==> config.mk <==
export PLATFORM = asap7
export DESIGN_NAME = counter_seq
export DESIGN_NICKNAME = d
export VERILOG_FILES = /design/src/rtl/counter_seq.sv
export SDC_FILE = /design/constraint.sdc
export NUM_CORES = 1
export LEC_CHECK = 0
export BUFFER_PORTS_ARGS = -buffer_cell BUFx2_ASAP7_75t_R
export CAP_MARGIN = 20
export CORE_MARGIN = 1
export CORE_UTILIZATION = 50
export CORNER = TC
export CTS_CLUSTER_DIAMETER = 5
export CTS_CLUSTER_SIZE = 30
export DETAILED_ROUTE_END_ITERATION = 8
export GPL_ROUTABILITY_DRIVEN = 0
export PLACE_DENSITY = 0.84
export SYNTH_ARGS = -nofsm -noshare
export SYNTH_HDL_FRONTEND = slang
export SYNTH_SLANG_ARGS = --single-unit
==> constraint.sdc <==
# times in ps, capacitances in fF
create_clock -name clk -period 300 [get_ports clk]
set_input_delay 30 -clock clk [delete_from_list [all_inputs] [get_ports clk]]
set_output_delay 30 -clock clk [all_outputs]
set_load 0.5 [all_outputs]
==> src/rtl/counter_seq.sv <==
// counter_seq - LOAD/STEP/RUN/NOP command sequencer driving an up/down load counter.
// Revision 1.0
`default_nettype none

module counter_seq #(
   parameter int WIDTH  = 4,
   parameter int STEP_W = 8
) (
   input  logic              clk,
   input  logic              rst,
   input  logic              cmd_valid,
   output logic              cmd_ready,
   input  logic [1:0]        cmd_op,
   input  logic              cmd_dir,
   input  logic [WIDTH-1:0]  cmd_data,
   input  logic [STEP_W-1:0] cmd_steps,
   output logic              load_n,
   output logic [WIDTH-1:0]  data_load,
   output logic              ce,
   output logic              up_down,
   input  logic              max_count,
   input  logic              zero,
   output logic              busy,
   output logic              done,
   output logic [STEP_W-1:0] wraps,
   output logic              err
);

   typedef enum logic [1:0] {
      S_IDLE = 2'd0,
      S_LOAD = 2'd1,
      S_STEP = 2'd2,
      S_RUN  = 2'd3
   } state_t;

   localparam logic [1:0]        c_OP_LOAD      = 2'b00;
   localparam logic [1:0]        c_OP_STEP      = 2'b01;
   localparam logic [1:0]        c_OP_RUN       = 2'b10;
   localparam logic [STEP_W-1:0] c_ONE_STEP     = {{(STEP_W-1){1'b0}}, 1'b1};
   localparam logic [WIDTH:0]    c_TIMEOUT_LAST = {1'b0, {WIDTH{1'b1}}};

   state_t              r_state;
   logic [STEP_W-1:0]   r_remain;
   logic [WIDTH:0]      r_tcnt;
   logic                r_ce;
   logic                r_load_n;
   logic                r_up_down;
   logic [WIDTH-1:0]    r_data_load;
   logic                r_done;
   logic [STEP_W-1:0]   r_wraps;
   logic                r_err;

   logic                w_accept;
   logic                w_bound;
   logic                w_run_ce;
   logic                w_wrap;

   assign w_accept = cmd_valid && (r_state == S_IDLE);
   assign w_bound  = r_up_down ? max_count : zero;

   // RUN enables the counter straight from the bound flag so it stops on the exact cycle.
   assign w_run_ce = (r_state == S_RUN) && !w_bound && !r_tcnt[WIDTH];
   assign w_wrap   = (r_state == S_STEP) && r_ce && w_bound;

   assign cmd_ready = (r_state == S_IDLE);
   assign busy      = (r_state != S_IDLE);
   assign load_n    = r_load_n;
   assign data_load = r_data_load;
   assign ce        = r_ce || w_run_ce;
   assign up_down   = r_up_down;
   assign done      = r_done;
   assign wraps     = r_wraps;
   assign err       = r_err;

   always_ff @(posedge clk) begin
      if (rst) begin
         r_state     <= S_IDLE;
         r_remain    <= '0;
         r_tcnt      <= '0;
         r_ce        <= 1'b0;
         r_load_n    <= 1'b1;
         r_up_down   <= 1'b1;
         r_data_load <= '0;
         r_done      <= 1'b0;
         r_wraps     <= '0;
         r_err       <= 1'b0;
      end else begin
         r_done   <= 1'b0;
         r_load_n <= 1'b1;
         r_ce     <= 1'b0;
         case (r_state)
            S_IDLE: begin
               if (w_accept) begin
                  r_wraps <= '0;
                  r_err   <= 1'b0;
                  case (cmd_op)
                     c_OP_LOAD: begin
                        r_data_load <= cmd_data;
                        r_load_n    <= 1'b0;
                        r_state     <= S_LOAD;
                     end
                     c_OP_STEP: begin
                        r_up_down <= cmd_dir;
                        if (cmd_steps == '0) begin
                           r_done <= 1'b1;
                        end else begin
                           r_remain <= cmd_steps;
                           r_ce     <= 1'b1;
                           r_state  <= S_STEP;
                        end
                     end
                     c_OP_RUN: begin
                        r_up_down <= cmd_dir;
                        r_tcnt    <= '0;
                        r_state   <= S_RUN;
                     end
                     default: begin
                        r_done <= 1'b1;
                     end
                  endcase
               end
            end
            S_LOAD: begin
               r_state <= S_IDLE;
               r_done  <= 1'b1;
            end
            S_STEP: begin
               if (w_wrap && !(&r_wraps)) begin
                  r_wraps <= r_wraps + c_ONE_STEP;
               end
               if (r_remain == c_ONE_STEP) begin
                  r_state <= S_IDLE;
                  r_done  <= 1'b1;
               end else begin
                  r_remain <= r_remain - c_ONE_STEP;
                  r_ce     <= 1'b1;
               end
            end
            S_RUN: begin
               if (w_bound) begin
                  r_state <= S_IDLE;
                  r_done  <= 1'b1;
               end else if (w_run_ce) begin
                  r_tcnt <= r_tcnt + 1'b1;
                  // Last permitted enable cycle: the counter never reached its bound.
                  if (r_tcnt == c_TIMEOUT_LAST) begin
                     r_state <= S_IDLE;
                     r_done  <= 1'b1;
                     r_err   <= 1'b1;
                  end
               end else begin
                  r_state <= S_IDLE;
                  r_done  <= 1'b1;
                  r_err   <= 1'b1;
               end
            end
            default: begin
               r_state <= S_IDLE;
            end
         endcase
      end
   end

endmodule

`default_nettype wire

==> results.tsv <==
metric	value	unit
number of global-route vias before repair	2036	
IO buf count	38	
pin count of the biggest net entering global routing	16	
detailed-route wire length per cell	1.67	um
Seq/Total Area, Yosys	35.0	%
FF+latch count, synth	32	
register area	9.35	sq um
Multi-input gate area	15.0	sq um
outcome	complete, no violations	
Max FO, Critical Path	8	
Clk pin slew, worst setup/hold paths	33	ps
Hold Path End	data_load[3]	
Final Hold Viols	0	
commonest cells after routing, fill and taps aside	BUFx2, INVx1, DFFHQNx1, AO21x1, NAND2x1	
H-tree level count	2	
total wire length	539	um
clock skew	4.73	ps
synth top area cells	DFFHQNx1, AO21x1, INVx1	
most common cell after layout, fill and taps aside	BUFx2	
antenna cell count	0	
Netlist cell types	30	
first-pass GRT wire length	898	um
hold crit path type	in -> reg	
leading area contributor after synthesis	DFFHQNx1	
core area	50.8	sq um
Setup CP Type	reg -> reg	
ys async rst share	0	%
HP Start	cmd_data[3]	
clock root buffer master	BUFx2	
GR Overflow Total	0	
Num CTS Buffers	5	
Slew Limit Fails	0	
final non-filler cell total	323	
clock sinks	32	
1st-iter DRT viols	40	
fraction of layout instances using a drive strength above 1	35.1	%
Final Setup Violations	0	
min Tclk post-route	296	ps
worst slew pin tran	89.7	ps
Clock Latency Late Sink	52	ps
r2r worst-path depth	5	
Placed Cells	312	
# DRC	0	
R2R Path Start	wraps[1]	
largest vdd supply drop	2.39	mV
Setup crit start kind	register	
die width	9.30	um
crit-path cells	OR4x2, OR5x1, AO32x1, AND5x1, OA31x2	
ys flop type	DFFHQNx1	
RSZ-0062 raised after global routing	no	
R2R Setup Slk	4	ps
leakage	0.0289	uW
Die Ht	9.30	um
DR vias/cell	6.74	
# Max-Cap Violations	0	
reg2reg end	wraps[2]	
area of the die	86.5	sq um
largest family of logic cells by synthesized area	compound AO/OA/AOI/OAI gates	
power per cell area	8730	nW/um^2
post-synthesis xor/xnor area fraction	1.20	%
CTS tree	done	
crit-path max cell delay	68	ps
worst hold stages	2	
Tcrit/Tclk final	98.6	%
ANT nets after route	0	
smallest hold slack	4.99	ps
Synthesized Nets	241	
synthesized area per cell	0.121	sq um
Area Overhead vs Synth	20.2	%
starting density of the core	52.5	%
Synth warnings	1	
NumNets Final	290	
setup_tns	0	ps
Filler cells	277	
Fmax	3380	MHz
clk buf depth	2	
CP Data Required Time	352	ps
Worst EP arrival	348	ps
# rows	26	
Simple-Gate Fraction of Synth Area	26.7	%
adder and majority gate portion of the synthesized area	0	%
post-synthesis compound-gate area fraction	28.4	%
Top-Level Pins	39	
first drt pass iteration count	3	
Crit. End Element	register	
Slew HR	72.0	%
Synth top area share	35.0	%
synthesized area	26.7	sq um
Syn Inst Count	221	
Detail Placement HPWL	410	um
GRT Util Overall	7.93	%
Slowest cell on crit path	DFFHQNx1	
vias	2178	
Power Total	280	uW
## logic make-up after synthesis
logic type / Yosys count
buf+inv: 44
simple gates: 75
compound gates: 68
xor+xnor: 2
flops: 32
## per-layer routing
metal,vias to the layer above,wire [um],global-route usage (%)
M1,874,-,-
M4,30,56,2.81
M2,1117,197,17.2
M6,0,0,0
M7,-,0,0
M5,0,26,3.13
M3,157,258,15.5
## worst max-delay path: cells and delay by family, from the launching register on
kind / cells / cell delay (ps)
AND/OR/NAND/NOR: 3 / 146
AO/OA/AOI/OAI: 2 / 81
flip-flops: 1 / 68
## cells in the mapped netlist (6+ instances only)
master / number
BUFx2: 9
OR3x1: 13
AND3x1: 12
OA211x2: 11
INVx1: 33
AND2x2: 7
DFFHQNx1: 32
AO32x1: 6
NOR2x1: 6
OR4x1: 7
NAND2x1: 15
AO21x1: 24
AOI21x1: 10
## how the worst max path moves through the flow
| stage | startpoint | end | depth (start not counted) |
|---|---|---|---|
| 3_3_place_gp | wraps[1] | wraps[2] | 5 |
| 2_1_floorplan | wraps[0] | wraps[2] | 6 |
| 5_1_grt | wraps[1] | wraps[2] | 5 |
| 4_1_cts | wraps[1] | wraps[2] | 5 |
| 6_report | wraps[1] | wraps[2] | 5 |
| 3_5_place_dp | wraps[1] | wraps[2] | 5 |
## repair_timing
item | CTS | global route
setup buffers | 1 | 1
pin swaps | 0 | 1
endpoints found under the hold margin | 1 | 0
endpoints found under the setup margin | 1 | 1
hold buffers | 1 | 0
gates resized for setup | 1 | 0
## flip-flops by register name, indices dropped and copies added (netlist names)
name       count
r_state        2
r_ce           1
load_n         1
err            1
r_tcnt         5
r_remain       8
up_down        1
done           1
data_load      4
wraps          8
## report_power, final
group,internal (uW),switching (uW)
sequential,134,5.30
combinational,31.8,33.7
clock,30.4,44.7
## cell type report
class	count	area share, %
sequential	32	29.2
inverter	34	4.69
timing repair buffer	52	12.4
clock buffer	7	1.87
clock inverter	1	0.228
tap	52	4.73
multi-input combinational	145	46.9
## stage by stage
stage               utilization, %  instance area, sq um  worst slack (ps)
finish                        63.1                  32.0              4.11
global route                  63.1                  32.0             0.639
CTS                           62.9                  31.9              6.35
detailed placement            61.2                  31.1              9.09
global placement              61.2                  31.1              13.5
floorplan                        -                  26.7              10.3
No activity file was read; power rests on OpenSTA's default activity.
